### src/rtl/count_lim_pkg.sv
// -----------------------------------------------------------------------------
// count_pkg
//   Shared types for the count_lim limit counter.
//   mode_t  : end-of-range behaviour (wrap, saturate, one-shot; value 3 is
//             reserved and handled like saturate)
//   state_t : run / done state of the one-shot sequencer
// -----------------------------------------------------------------------------
package count_pkg;

    typedef enum logic [1:0] {
        MODE_WRAP    = 2'd0,
        MODE_SAT     = 2'd1,
        MODE_ONESHOT = 2'd2,
        MODE_RSVD    = 2'd3
    } mode_t;

    typedef enum logic {
        S_RUN  = 1'b0,
        S_DONE = 1'b1
    } state_t;

endpackage

### src/rtl/count_lim_if.sv
// -----------------------------------------------------------------------------
// count_lim_if
//   Control, configuration and status bundle of the count_lim counter.
//   master : the user of the counter (drives controls/limits, reads status)
//   slave  : the counter itself
//   Controls : clr, load, data_in, en, updn, step
//   Config   : lo_lim, hi_lim, mode
//   Status   : cnt, tc, ovf, done (registered), cfg_err (combinational)
// -----------------------------------------------------------------------------
interface count_lim_if #(
    parameter int BW = 10,
    parameter int SW = 4
);
    import count_pkg::*;

    logic          clr;
    logic          load;
    logic [BW-1:0] data_in;
    logic          en;
    logic          updn;
    logic [SW-1:0] step;
    logic [BW-1:0] lo_lim;
    logic [BW-1:0] hi_lim;
    mode_t         mode;

    logic [BW-1:0] cnt;
    logic          tc;
    logic          ovf;
    logic          done;
    logic          cfg_err;

    modport master (
        output clr, load, data_in, en, updn, step, lo_lim, hi_lim, mode,
        input  cnt, tc, ovf, done, cfg_err
    );

    modport slave (
        input  clr, load, data_in, en, updn, step, lo_lim, hi_lim, mode,
        output cnt, tc, ovf, done, cfg_err
    );

endinterface

### src/rtl/count_lim_nxt.sv
// -----------------------------------------------------------------------------
// count_lim_nxt
//   Combinational next-value logic of count_lim for one counting step.
//   Inputs : cnt (current value), step (magnitude), updn (0 up / 1 down),
//            lo_lim / hi_lim (inclusive limits), mode (end-of-range mode)
//   Outputs: nxt_cnt (value after the step, limit-handled)
//            evt     (step crossed a limit: over- or underflow)
// -----------------------------------------------------------------------------
module count_lim_nxt
    import count_pkg::*;
#(
    parameter int BW = 10,
    parameter int SW = 4
) (
    input  logic [BW-1:0] cnt,
    input  logic [SW-1:0] step,
    input  logic          updn,
    input  logic [BW-1:0] lo_lim,
    input  logic [BW-1:0] hi_lim,
    input  mode_t         mode,
    output logic [BW-1:0] nxt_cnt,
    output logic          evt
);

    logic [BW:0]   step_x;
    logic [BW-1:0] step_b;
    logic [BW:0]   sum_x;
    logic [BW:0]   thr_x;
    logic [BW-1:0] diff;
    logic          wrap;

    always_comb begin
        step_x  = (BW+1)'(step);
        step_b  = BW'(step);
        // One extra bit so that cnt + step and lo_lim + step cannot alias.
        sum_x   = {1'b0, cnt} + step_x;
        thr_x   = {1'b0, lo_lim} + step_x;
        diff    = cnt - step_b;
        wrap    = (mode == MODE_WRAP);
        evt     = 1'b0;
        nxt_cnt = cnt;

        if (!updn) begin
            evt = (sum_x > {1'b0, hi_lim});
            if (evt) begin
                nxt_cnt = wrap ? lo_lim : hi_lim;
            end else begin
                nxt_cnt = sum_x[BW-1:0];
            end
        end else begin
            // Underflow test avoids a negative intermediate: cnt < lo + step.
            evt = ({1'b0, cnt} < thr_x);
            if (evt) begin
                nxt_cnt = wrap ? hi_lim : lo_lim;
            end else begin
                nxt_cnt = diff;
            end
        end
    end

endmodule

### src/rtl/count_lim.sv
// -----------------------------------------------------------------------------
// count_lim
//   Loadable up/down counter with variable step, programmable inclusive
//   limits and wrap / saturate / one-shot end-of-range handling.
//   clk5m  : clock, all state on rising edge
//   rst_n  : asynchronous active-low reset
//   bus    : count_lim_if slave port
//            clr > load > count > hold priority each cycle
//            cnt/tc/ovf/done registered, cfg_err = lo_lim > hi_lim (comb.)
// -----------------------------------------------------------------------------
module count_lim
    import count_pkg::*;
#(
    parameter int BW = 10,
    parameter int SW = 4
) (
    input  logic        clk5m,
    input  logic        rst_n,
    count_lim_if.slave  bus
);

    logic [BW-1:0] cnt_q, cnt_d;
    logic          tc_q, tc_d;
    logic          ovf_q, ovf_d;
    logic          done_q, done_d;
    state_t        state_q, state_d;

    logic [BW-1:0] nxt_cnt;
    logic          evt;
    logic          cfg_err;
    logic          cnt_ok;

    function automatic logic [BW-1:0] clamp(input logic [BW-1:0] v,
                                            input logic [BW-1:0] lo,
                                            input logic [BW-1:0] hi);
        logic [BW-1:0] r;
        r = v;
        if (v < lo) begin
            r = lo;
        end else if (v > hi) begin
            r = hi;
        end
        return r;
    endfunction

    count_lim_nxt #(
        .BW (BW),
        .SW (SW)
    ) u_nxt (
        .cnt     (cnt_q),
        .step    (bus.step),
        .updn    (bus.updn),
        .lo_lim  (bus.lo_lim),
        .hi_lim  (bus.hi_lim),
        .mode    (bus.mode),
        .nxt_cnt (nxt_cnt),
        .evt     (evt)
    );

    assign cfg_err = (bus.lo_lim > bus.hi_lim);

    // Counting needs valid limits, a non-zero step and the run state.
    assign cnt_ok = bus.en && (bus.step != '0) && !cfg_err && (state_q == S_RUN);

    always_comb begin
        cnt_d   = cnt_q;
        tc_d    = 1'b0;
        ovf_d   = ovf_q;
        done_d  = done_q;
        state_d = state_q;

        if (bus.clr) begin
            cnt_d   = bus.lo_lim;
            ovf_d   = 1'b0;
            done_d  = 1'b0;
            state_d = S_RUN;
        end else if (bus.load && !cfg_err) begin
            cnt_d   = clamp(bus.data_in, bus.lo_lim, bus.hi_lim);
            ovf_d   = 1'b0;
            done_d  = 1'b0;
            state_d = S_RUN;
        end else if (cnt_ok) begin
            cnt_d = nxt_cnt;
            if (evt) begin
                tc_d  = 1'b1;
                ovf_d = 1'b1;
                if (bus.mode == MODE_ONESHOT) begin
                    state_d = S_DONE;
                    done_d  = 1'b1;
                end
            end
        end
    end

    always_ff @(posedge clk5m or negedge rst_n) begin
        if (!rst_n) begin
            cnt_q   <= '0;
            tc_q    <= 1'b0;
            ovf_q   <= 1'b0;
            done_q  <= 1'b0;
            state_q <= S_RUN;
        end else begin
            cnt_q   <= cnt_d;
            tc_q    <= tc_d;
            ovf_q   <= ovf_d;
            done_q  <= done_d;
            state_q <= state_d;
        end
    end

    assign bus.cnt     = cnt_q;
    assign bus.tc      = tc_q;
    assign bus.ovf     = ovf_q;
    assign bus.done    = done_q;
    assign bus.cfg_err = cfg_err;

endmodule

### src/flat_wrapper.sv
// flat-port wrapper written by rule: the top's interface ports become plain ports
module count_lim_flat import count_pkg::*;
#(
    parameter int BW = 10,
    parameter int SW = 4
)
  (clk5m, rst_n, bus_clr, bus_load, bus_data_in, bus_en, bus_updn, bus_step, bus_lo_lim, bus_hi_lim, bus_mode, bus_cnt, bus_tc, bus_ovf, bus_done, bus_cfg_err);
  count_lim_if #(.BW(BW), .SW(SW)) bus_i ();
  input  logic clk5m;
  input  logic rst_n;
  input wire logic [$bits(bus_i.clr)-1:0] bus_clr;
  input wire logic [$bits(bus_i.load)-1:0] bus_load;
  input wire logic [$bits(bus_i.data_in)-1:0] bus_data_in;
  input wire logic [$bits(bus_i.en)-1:0] bus_en;
  input wire logic [$bits(bus_i.updn)-1:0] bus_updn;
  input wire logic [$bits(bus_i.step)-1:0] bus_step;
  input wire logic [$bits(bus_i.lo_lim)-1:0] bus_lo_lim;
  input wire logic [$bits(bus_i.hi_lim)-1:0] bus_hi_lim;
  input wire logic [$bits(bus_i.mode)-1:0] bus_mode;
  output wire logic [$bits(bus_i.cnt)-1:0] bus_cnt;
  output wire logic [$bits(bus_i.tc)-1:0] bus_tc;
  output wire logic [$bits(bus_i.ovf)-1:0] bus_ovf;
  output wire logic [$bits(bus_i.done)-1:0] bus_done;
  output wire logic [$bits(bus_i.cfg_err)-1:0] bus_cfg_err;
  assign bus_i.clr = bus_clr;
  assign bus_i.load = bus_load;
  assign bus_i.data_in = bus_data_in;
  assign bus_i.en = bus_en;
  assign bus_i.updn = bus_updn;
  assign bus_i.step = bus_step;
  assign bus_i.lo_lim = bus_lo_lim;
  assign bus_i.hi_lim = bus_hi_lim;
  assign bus_i.mode = bus_mode;
  assign bus_cnt = bus_i.cnt;
  assign bus_tc = bus_i.tc;
  assign bus_ovf = bus_i.ovf;
  assign bus_done = bus_i.done;
  assign bus_cfg_err = bus_i.cfg_err;
  count_lim #(.BW(BW), .SW(SW)) u_core (.clk5m(clk5m), .rst_n(rst_n), .bus(bus_i));
endmodule
### config.mk
export PLATFORM = asap7
export DESIGN_NAME = count_lim_flat
export DESIGN_NICKNAME = d
export VERILOG_FILES = /design/src/rtl/count_lim_pkg.sv /design/src/rtl/count_lim_if.sv /design/src/rtl/count_lim_nxt.sv /design/src/rtl/count_lim.sv /design/src/flat_wrapper.sv
export SDC_FILE = /design/constraint.sdc
export NUM_CORES = 1
export LEC_CHECK = 0
export BUFFER_PORTS_ARGS = -buffer_cell BUFx3_ASAP7_75t_R
export CORE_MARGIN = 1
export CORE_UTILIZATION = 41
export CORNER = TC
export CTS_CLUSTER_DIAMETER = 50
export DETAILED_ROUTE_END_ITERATION = 7
export PLACE_DENSITY_LB_ADDON = 0.2
export SYNTH_ARGS = -nofsm -noshare
export SYNTH_HDL_FRONTEND = slang
export SYNTH_SLANG_ARGS = --single-unit
### constraint.sdc
# times in ps, capacitances in fF
create_clock -name clk5m -period 510 [get_ports clk5m]
set_input_delay 25.5 -clock clk5m [delete_from_list [all_inputs] [get_ports clk5m]]
set_output_delay 25.5 -clock clk5m [all_outputs]
set_load 3 [all_outputs]
==> results of run 1 <==
==> how the worst max path moves through the flow <==
stage | from | end | depth (start not counted)
after floorplan | u_core.bus.cnt[0] | u_core.bus.cnt[1] | 15
after global placement | u_core.bus.cnt[0] | u_core.bus.cnt[4] | 15
after detailed placement | u_core.bus.cnt[0] | u_core.bus.cnt[4] | 15
after CTS | u_core.bus.cnt[0] | u_core.bus.cnt[4] | 15
after global routing | u_core.bus.cnt[0] | u_core.bus.cnt[4] | 15
final | u_core.bus.cnt[0] | u_core.bus.cnt[1] | 15
==> sequential cells by signal, summed over array words and instances, names as in the netlist <==
register,count
u_core.bus.cnt,10
u_core.bus.done,1
u_core.bus.ovf,1
u_core.bus.tc,1
==> worst register-to-register path, delay by kind of cell, from the launching register on <==
kind                       cells  stage delay, ps
adders and majority gates      2              72
DFF                            1              64
AOI/OAI and AO/OA              5             146
and+or+nand+nor                4             124
buffers and inverters          4              97
==> repair_timing <==
action,CTS,global route
resized for setup,0,2
hold endpoints to repair,14,0
hold buffers,3,0
pin swaps,1,10
setup buffers,0,5
setup endpoints to repair,2,12
gates cloned,0,1
==> power by group through the flow <==
stage          Sequential [mW]  Combinational, mW  Clock [mW]
2_1_floorplan           0.0399              0.278           0
3_3_place_gp            0.0419              0.335           0
3_5_place_dp            0.0418              0.336           0
4_1_cts                 0.0412              0.337      0.0242
5_1_grt                 0.0417              0.358      0.0253
6_report                0.0412              0.345      0.0247
==> cell families after synthesis <==
kind of cell	count (synthesis)	synth area share
other	1	0.000726
AOI/OAI and AO/OA	213	0.429
and+or+nand+nor	168	0.259
buffers and inverters	106	0.107
xor gates and xnor gates	28	0.0751
DFF	13	0.0818
adders and majority gates	18	0.0477
==> area by class of cell <==
type / count / area share
multi-input cells: 427 / 0.711
tie cells: 13 / 0.00826
inverters: 64 / 0.0424
flip-flops and latches: 13 / 0.0716
repair buffers: 97 / 0.124
clock buffers: 4 / 0.00551
well taps: 88 / 0.0373
==> metrics by stage <==
stage | TNS, ps | setup slack [ps] | cells
after floorplan | -588 | -63.3 | 559
after global placement | 0 | 6.65 | 693
after detailed placement | 0 | 2.35 | 693
after CTS | 0 | 1.75 | 700
after global routing | -136 | -17.0 | 706
final | -43.4 | -7.94 | 706
==> cells in the mapped netlist, drive strengths merged, types with 4 or more instances <==
| master | number |
|---|---|
| FA | 7 |
| AO22 | 12 |
| OAI21 | 19 |
| XNOR2 | 22 |
| MAJ | 11 |
| AND2 | 44 |
| OR5 | 4 |
| AOI21 | 7 |
| AOI211 | 9 |
| XOR2 | 6 |
| AOI221 | 5 |
| OR2 | 14 |
| NOR2 | 20 |
| AND4 | 7 |
| AO211 | 4 |
| AND3 | 17 |
| OR4 | 6 |
| OR3 | 21 |
| OA21 | 28 |
| AO21 | 54 |
| NAND2 | 28 |
| BUF | 42 |
| AO221 | 10 |
| AO32 | 11 |
| OA211 | 31 |
| AOI22 | 6 |
| DFFASRHQN | 13 |
| INV | 64 |
==> cells in the final DEF (no fill, tap or decap), types with 13 or more instances in the layout <==
cell type,instances
NAND2x1,28
OA21x2,28
OR2x2,14
AND3x1,17
TIEHIx1,13
OR3x1,21
INVx1,58
OAI21x1,19
DFFASRHQNx1,13
NOR2x1,20
BUFx3,92
OA211x2,31
AO21x1,54
AND2x2,42
XNOR2x2,20
==> metal layers <==
layer | global-route usage | up-vias | part of all wire
M6 | 0 | 0 | 0
M1 | - | 2102 | -
M2 | 0.251 | 3128 | 0.37
M4 | 0.0227 | 52 | 0.11
M3 | 0.229 | 418 | 0.50
M7 | 0 | - | 0
M5 | 0.0262 | 0 | 0.032
==> reports/results.tsv, run 1 <==
stage	metric	value	unit
status	status	complete, but fails checks	
status	failing checks	negative setup slack	
power	Peak VDD IR	1230	uV
timing	endpoints failing setup	9	
timing	Rel. slew slack	0.433	
power	leakage	51.4	nW
global_route	Tot GR Track Use	0.110	
timing	crit path time final	518	ps
finish	multi-input logic area	48.9	um2
setup_path	R2R cell count	15	
power	Combinational Power Share	0.840	
die	Die ar.	199	um2
setup_path	crit path capture type	register	
timing	Achievable Freq	1.93	GHz
clock_tree	clock buffer depth	2	
global_route	total congestion overflow	0	
timing	RSZ-0062 raised after global routing	yes	
timing	final hold violation count	0	
route	vias per cell	8.07	
timing	fin crit share	1.02	
hold_path	Hold Path Class	primary input to register	
clock_tree	H-Tree Level Count	1	
power	sequential group share of total power	0.100	
route	M2 Wirelength	655	um
setup_path	WS Path Type	register to register	
clock_tree	clock sinks	13	
timing	Clock Skews	1.91	ps
job	max cap viols	0	
route	drt initial violations	124	
finish	post-layout util	0.481	
power	Power, Total	0.411	mW
finish	post-route cell area	68.8	um2
route	post-route ant nets	0	
timing	Slew Limit Fails	0	
finish	# fillers	802	
setup_path	RR Endpoint	u_core.bus.cnt[1]	
logic_synthesis	Netlist cell types	47	
setup_path	CP Max Fanout	8	
power	Pint	0.215	mW
route	DRT Wirelength	1790	um
clock_tree	CTS root buf	BUFx4	
setup_path	Critical path buffers and inverters	4	
finish	Ant. Diodes	0	
logic_synthesis	synthesized area	60.2	um2
placement	IO buf count	55	
finish	area delta synth->final	14.3	%
global_route	first-pass GRT wire length	2740	um
die	Die Y	14.1	um
die	I/O pin count	56	
logic_synthesis	warnings from Yosys	1	
placement	Post-DP HPWL	1450	um
logic_synthesis	Primary FF master, synth	DFFASRHQNx1	
power	Clock Power Share	0.060	
logic_synthesis	share of synthesized registers carrying an async set or reset	1.00	
global_route	largest net degree at the start of global routing	23	
placement	placer congestion estimate	0.625	
logic_synthesis	Synth area leaders	DFFASRHQNx1, AO21x1, AND2x2	
setup_path	R2R setup slack	-8	ps
setup_path	Critical Path Max Stage Delay	64	ps
route	M4 wire len	189	um
power	switching power	0.196	mW
route	DRT Pass-1 Iters	4	
die	Initial Util	0.421	
clock_tree	Worst-Skew Late Latency	51	ps
die	Die Width	14.1	um
clock_tree	TritonCTS clock tree	done	
timing	hold slack	1.61	ps
finish	# nets final	668	
logic_synthesis	Post-Syn Area per Cell	0.110	um2
setup_path	Worst R2R Start	u_core.bus.cnt[0]	
route	DR vias	5700	
setup_path	critical-path cell list	INVx2 -> AND2x4 -> FAx1 -> INVx1 -> AO22x2 -> OA211x2 -> AND2x4 -> FAx1 -> INVx1 -> AND4x2 -> AOI221x1 -> BUFx6f -> OAI21x1 -> AND4x1 -> OA31x2	
hold_path	Hold Crit Depth	3	
clock_tree	clk slew on worst S/H paths	19	ps
clock_tree	total CTS buffers	3	
finish	FF/Latch Area	4.93	um2
logic_synthesis	top cell type by total area after synthesis	DFFASRHQNx1	
finish	layout cell share with drive strength beyond 1	0.456	
hold_path	hold wc startpoint	bus_mode[0]	
timing	Slew @ Worst Pin	181	ps
placement	dpl cell area	67.7	um2
logic_synthesis	sequential area share after synthesis	0.0818	
die	FP Rows	44	
global_route	vias in the first global route	5114	
route	detailed-route wire length per cell	2.54	um
route	M3 routed wirelength	892	um
power	PwrDens	5970	mW/mm2
setup_path	Slowest-stage cell, CP	DFFASRHQNx1	
route	DRC	0	
setup_path	delay-heaviest family, CP	compound AO/OA/AOI/OAI gates	
power	sw frac	0.476	
setup_path	CP required	547	ps
setup_path	Startpoint Class	register	
setup_path	CP Data Arrival Time	555	ps
die	placeable core region	143	um2
logic_synthesis	Synth top area share	0.0818	
logic_synthesis	Yosys reg bits	13	
timing	fin worst setup slack	-7.94	ps
hold_path	Hold EP	u_core.bus.done	
logic_synthesis	Syn Inst Count	547	
(Power assumes the default switching activity.)
==> run 2: changes to the inputs <==
CORE_MARGIN = 1.5   (was 1)
CTS_BUF_LIST = BUFx8_ASAP7_75t_R   (was default)
==> run 2 against run 1 <==
Effect of this change:
- the run now ends clean
- critical path type unchanged
- fmax is 3.3% higher
- sequential cell count unchanged
- cell area fell by 0.72%
- power grew 1.5%
- clock power up 32%
- clock-buffer cell count down 1
- clock skew fell by 0.39 ps
- worst hold slack improved by 5.2 ps
- critical path depth did not move
- sequential share of layout area increased by 0.052 points
- final cell count down 1.1%
- wire length up 0.50%
==> reports/results.tsv, run 2 (synthesized netlist as in run 1, its figures left out) <==
stage	metric	value	unit
status	status	complete, no violations	
clock_tree	H-Tree Level Count	1	
global_route	M3 Track Usage GR	0.197	
timing	endpoints failing setup	0	
timing	Clock Skews	1.52	ps
timing	fin crit share	0.983	
finish	# nets final	660	
setup_path	WS Path Type	register to register	
clock_tree	clk slew on worst S/H paths	13	ps
placement	IO buf count	55	
timing	final hold violation count	0	
timing	setup TNS	0	ps
finish	area delta synth->final	13.5	%
clock_tree	Worst-Skew Late Latency	44	ps
setup_path	CP required	538	ps
placement	Post-DP HPWL	1460	um
die	I/O pin count	56	
route	DRC	0	
placement	placer congestion estimate	0.562	
global_route	Tot GR Track Use	0.0943	
finish	post-layout util	0.476	
finish	commonest cells after routing, fill and taps aside	BUFx3, INVx1, AO21x1, AND2x2, OA211x2	
die	Die Width	15.1	um
finish	Ant. Diodes	0	
route	M4 wire len	211	um
global_route	first-pass GRT wire length	2750	um
setup_path	crit path capture type	register	
timing	crit path time final	501	ps
finish	max FFs per register	10	
timing	Slew Limit Fails	0	
power	PwrDens	6110	mW/mm2
timing	hold slack	6.85	ps
power	Peak VDD IR	1260	uV
clock_tree	CTS root buf	BUFx8	
die	Die Y	15.1	um
hold_path	Hold Path Class	primary input to register	
setup_path	Startpoint Class	register	
die	Die ar.	229	um2
clock_tree	clock sinks	13	
route	drt initial violations	85	
setup_path	CP Max Fanout	8	
die	placeable core region	144	um2
global_route	busiest grt layer	M2	
job	max cap viols	0	
finish	multi-input logic area	48.9	um2
route	detailed-route wire length per cell	2.58	um
clock_tree	TritonCTS clock tree	done	
route	DRT Wirelength	1800	um
timing	RSZ-0062 raised after global routing	yes	
finish	post-route cell area	68.4	um2
finish	layout cell share with drive strength beyond 1	0.448	
route	post-route ant nets	0	
setup_path	CP Data Arrival Time	529	ps
power	leakage	50.7	nW
global_route	grt M2 use	0.209	
placement	dpl cell area	67.3	um2
die	FP Rows	44	
route	M3 routed wirelength	894	um
route	vias per cell	8.12	
route	DR vias	5666	
route	M2 Wirelength	646	um
global_route	total congestion overflow	0	
finish	commonest non-fill, non-tap cell in the layout	BUFx3	
global_route	largest net degree at the start of global routing	23	
timing	Rel. slew slack	0.433	
global_route	M4 usage	0.0248	
die	Initial Util	0.419	
timing	Achievable Freq	1.99	GHz
route	DRT Pass-1 Iters	4	
power	Power, Total	0.417	mW
clock_tree	clock buffer depth	2	
clock_tree	total CTS buffers	3	
finish	FF/Latch Area	4.93	um2
global_route	vias in the first global route	5137	
timing	Slew @ Worst Pin	181	ps
finish	# fillers	793	
## run 2: through the flow
stage          instances  setup WS, ps
2_1_floorplan        559         -63.3
3_3_place_gp         688          7.54
3_5_place_dp         688          2.61
4_1_cts              696          1.51
5_1_grt              698         -8.73
6_report             698          8.54
## run 2: final timing paths
check,start,to,slack [ps],cells past startpoint
max in group asynchronous,rst_n,u_core.bus.cnt[7],477,3
max reg2reg,u_core.bus.cnt[0],u_core.bus.cnt[1],9,15
min reg2reg,u_core.bus.ovf,u_core.bus.ovf,72,2
max,u_core.bus.cnt[0],u_core.bus.cnt[1],9,15
min,bus_mode[1],u_core.bus.done,7,2
min in group asynchronous,rst_n,u_core.bus.done,16,3
## run 2: layout make-up
type / instances / area share
Timing Repair Buffer: 89 / 0.115
Inverter: 64 / 0.0427
Tap cell: 88 / 0.0375
Sequential cell: 13 / 0.0721
Clock buffer: 3 / 0.00768
Tie cell: 13 / 0.00832
Clock inverter: 1 / 0.000640
Multi-Input combinational cell: 427 / 0.716
## run 2: power by group
| part | switching, mW | leakage [nW] | internal [mW] | total, mW |
|---|---|---|---|---|
| combinational | 0.179 | 47.7 | 0.167 | 0.346 |
| clock | 0.0123 | 0.742 | 0.0203 | 0.0326 |
| sequential | 0.00483 | 2.22 | 0.0338 | 0.0386 |
## run 2: what timing repair did
item / CTS / global route
pin swaps: 2 / 9
gates resized for setup: 1 / 1
gates cloned: 1 / 0
endpoints found under the hold margin: 13 / 0
endpoints found under the setup margin: 3 / 11
hold buffers: 2 / 0
setup buffers: 1 / 2
## run 2: layer usage
layer  part of all wire  up-vias
M1                    -     2086
M4                 0.12       45
M6                    0        0
M3                 0.50      426
M7                    0        -
M2                 0.36     3109
M5                0.028        0
## run 2: worst max-delay path, stage by stage, from the launching register on
cell	delay [ps]
DFFASRHQNx1	62
INVx2	13
AND2x4	21
FAx1	28
INVx1	22
AO22x2	31
OA211x2	36
AND2x4	22
FAx1	39
INVx1	23
AND4x2	45
AOI221x1	30
BUFx6f	31
OAI21x1	15
AND4x1	35
OA31x2	27
==> run 3: changes to the inputs <==
RECOVER_POWER = 50   (was default)
==> run 3 against run 2 <==
Effect of this change:
- clock power hardly changed
- power hardly changed
- sequential cell count stayed put
- cell area hardly changed
- worst hold slack stayed put
- critical path depth stayed put
- final cell count stayed put
- non-clock buffer count stayed put
- via count hardly changed
- clock-buffer cell count stayed put
- wire length stayed put
==> reports/results.tsv, run 3 (synthesized netlist as in run 1, its figures left out) <==
stage	metric	value	unit
status	status	complete, no violations	
finish	Ant. Diodes	0	
route	DRC	0	
finish	FF/Latch Area	4.93	um2
timing	RSZ-0062 raised after global routing	yes	
clock_tree	Worst-Skew Late Latency	44	ps
finish	max FFs per register	10	
setup_path	crit path capture type	register	
finish	# nets final	660	
hold_path	Hold Path Class	primary input to register	
timing	Achievable Freq	1.99	GHz
timing	Slew @ Worst Pin	181	ps
route	DR vias	5668	
route	detailed-route wire length per cell	2.58	um
setup_path	CP required	538	ps
finish	area delta synth->final	13.5	%
finish	commonest cells after routing, fill and taps aside	BUFx3, INVx1, AO21x1, AND2x2, OA211x2	
power	PwrDens	6110	mW/mm2
placement	Post-DP HPWL	1460	um
route	DRT Pass-1 Iters	4	
finish	Post-Layout Cell Count	698	
global_route	Tot GR Track Use	0.0943	
setup_path	R2R cell count	15	
clock_tree	clock sinks	13	
global_route	total congestion overflow	0	
hold_path	hold wc startpoint	bus_mode[1]	
die	FP Rows	44	
setup_path	RR Endpoint	u_core.bus.cnt[1]	
job	max cap viols	0	
clock_tree	TritonCTS clock tree	done	
hold_path	Hold Crit Depth	2	
die	Die Y	15.1	um
setup_path	Worst setup startpoint	u_core.bus.cnt[0]	
route	vias per cell	8.12	
timing	crit path time final	501	ps
placement	pre-CTS WS	2.61	ps
placement	IO buf count	55	
setup_path	Startpoint Class	register	
hold_path	Hold EP	u_core.bus.done	
power	leakage	50.6	nW
placement	dpl cell area	67.3	um2
die	I/O pin count	56	
placement	Placed Instances	688	
setup_path	Worst R2R Start	u_core.bus.cnt[0]	
setup_path	CP Max Fanout	8	
clock_tree	clock buffer depth	2	
timing	fin crit share	0.983	
timing	Rel. slew slack	0.433	
power	Peak VDD IR	1260	uV
timing	fin worst setup slack	8.54	ps
clock_tree	H-Tree Level Count	1	
finish	post-layout util	0.475	
finish	layout cell share with drive strength beyond 1	0.448	
die	Initial Util	0.419	
finish	commonest non-fill, non-tap cell in the layout	BUFx3	
die	placeable core region	144	um2
setup_path	R2R setup slack	9	ps
timing	final hold violation count	0	
route	DRT Wirelength	1800	um
clock_tree	CTS root buf	BUFx8	
setup_path	CP Data Arrival Time	529	ps
clock_tree	total CTS buffers	3	
global_route	first-pass GRT wire length	2750	um
global_route	vias in the first global route	5137	
timing	Clock Skews	1.52	ps
die	Die ar.	229	um2
die	Die Width	15.1	um
timing	Slew Limit Fails	0	
route	drt initial violations	85	
setup_path	WS Path Type	register to register	
placement	placer congestion estimate	0.562	
power	Power, Total	0.417	mW
finish	multi-input logic area	48.9	um2
finish	post-route cell area	68.3	um2
finish	# fillers	793	
timing	endpoints failing setup	0	
global_route	largest net degree at the start of global routing	23	
clock_tree	clk slew on worst S/H paths	13	ps
route	post-route ant nets	0	
[run 3: through the flow]
stage / TNS, ps / hold WS, ps
after CTS: 0 / 5.56
after detailed placement: 0 / 26.5
final: 0 / 6.85
after global routing: -53.3 / 7.11
after floorplan: -588 / 4.34
after global placement: 0 / 26.6
[run 3: how the worst max path moves through the flow]
stage,slack (ps),to,depth (start not counted)
after detailed placement,3,u_core.bus.cnt[1],15
after global placement,8,u_core.bus.cnt[1],15
final,9,u_core.bus.cnt[1],15
after CTS,2,u_core.bus.cnt[8],15
after global routing,-9,u_core.bus.cnt[1],15
after floorplan,-63,u_core.bus.cnt[1],15
[run 3: worst max-delay path: stages (launching register included)]
cell and delay, ps:
DFFASRHQNx1 62, INVx2 13, AND2x4 21, FAx1 28, INVx1 22, AO22x2 31
OA211x2 36, AND2x4 22, FAx1 39, INVx1 23, AND4x2 45, AOI221x1 30
BUFx6f 31, OAI21x1 15, AND4x1 35, OA31x2 27
[run 3: area by class of cell]
class                      instances  share of cell area
multi-input combinational        427               0.716
clock inverter                     1            0.000640
tie                               13             0.00832
timing repair buffer              89               0.115
inverter                          64              0.0427
tap                               88              0.0376
sequential                        13              0.0721
clock buffer                       3             0.00768
[run 3: timing repair]
action | in CTS | in global routing
endpoints found under the setup margin | 3 | 11
resized for setup | 1 | 1
setup buffers | 1 | 2
endpoints found under the hold margin | 13 | 0
cloned | 1 | 0
hold buffers | 2 | 0
pin swaps | 2 | 9
[run 3: power breakdown]
part	switching (mW)	leakage, nW	internal, mW
registers	0.00483	2.22	0.0338
clock network	0.0123	0.742	0.0203
logic	0.179	47.6	0.167
[run 3: layer usage]
metal	vias to the layer above	GRT usage	routed length [um]
M1	2086	-	-
M5	0	0.0225	50
M3	426	0.197	894
M7	-	0	0
M6	0	0	0
M2	3111	0.209	646
M4	45	0.0248	211
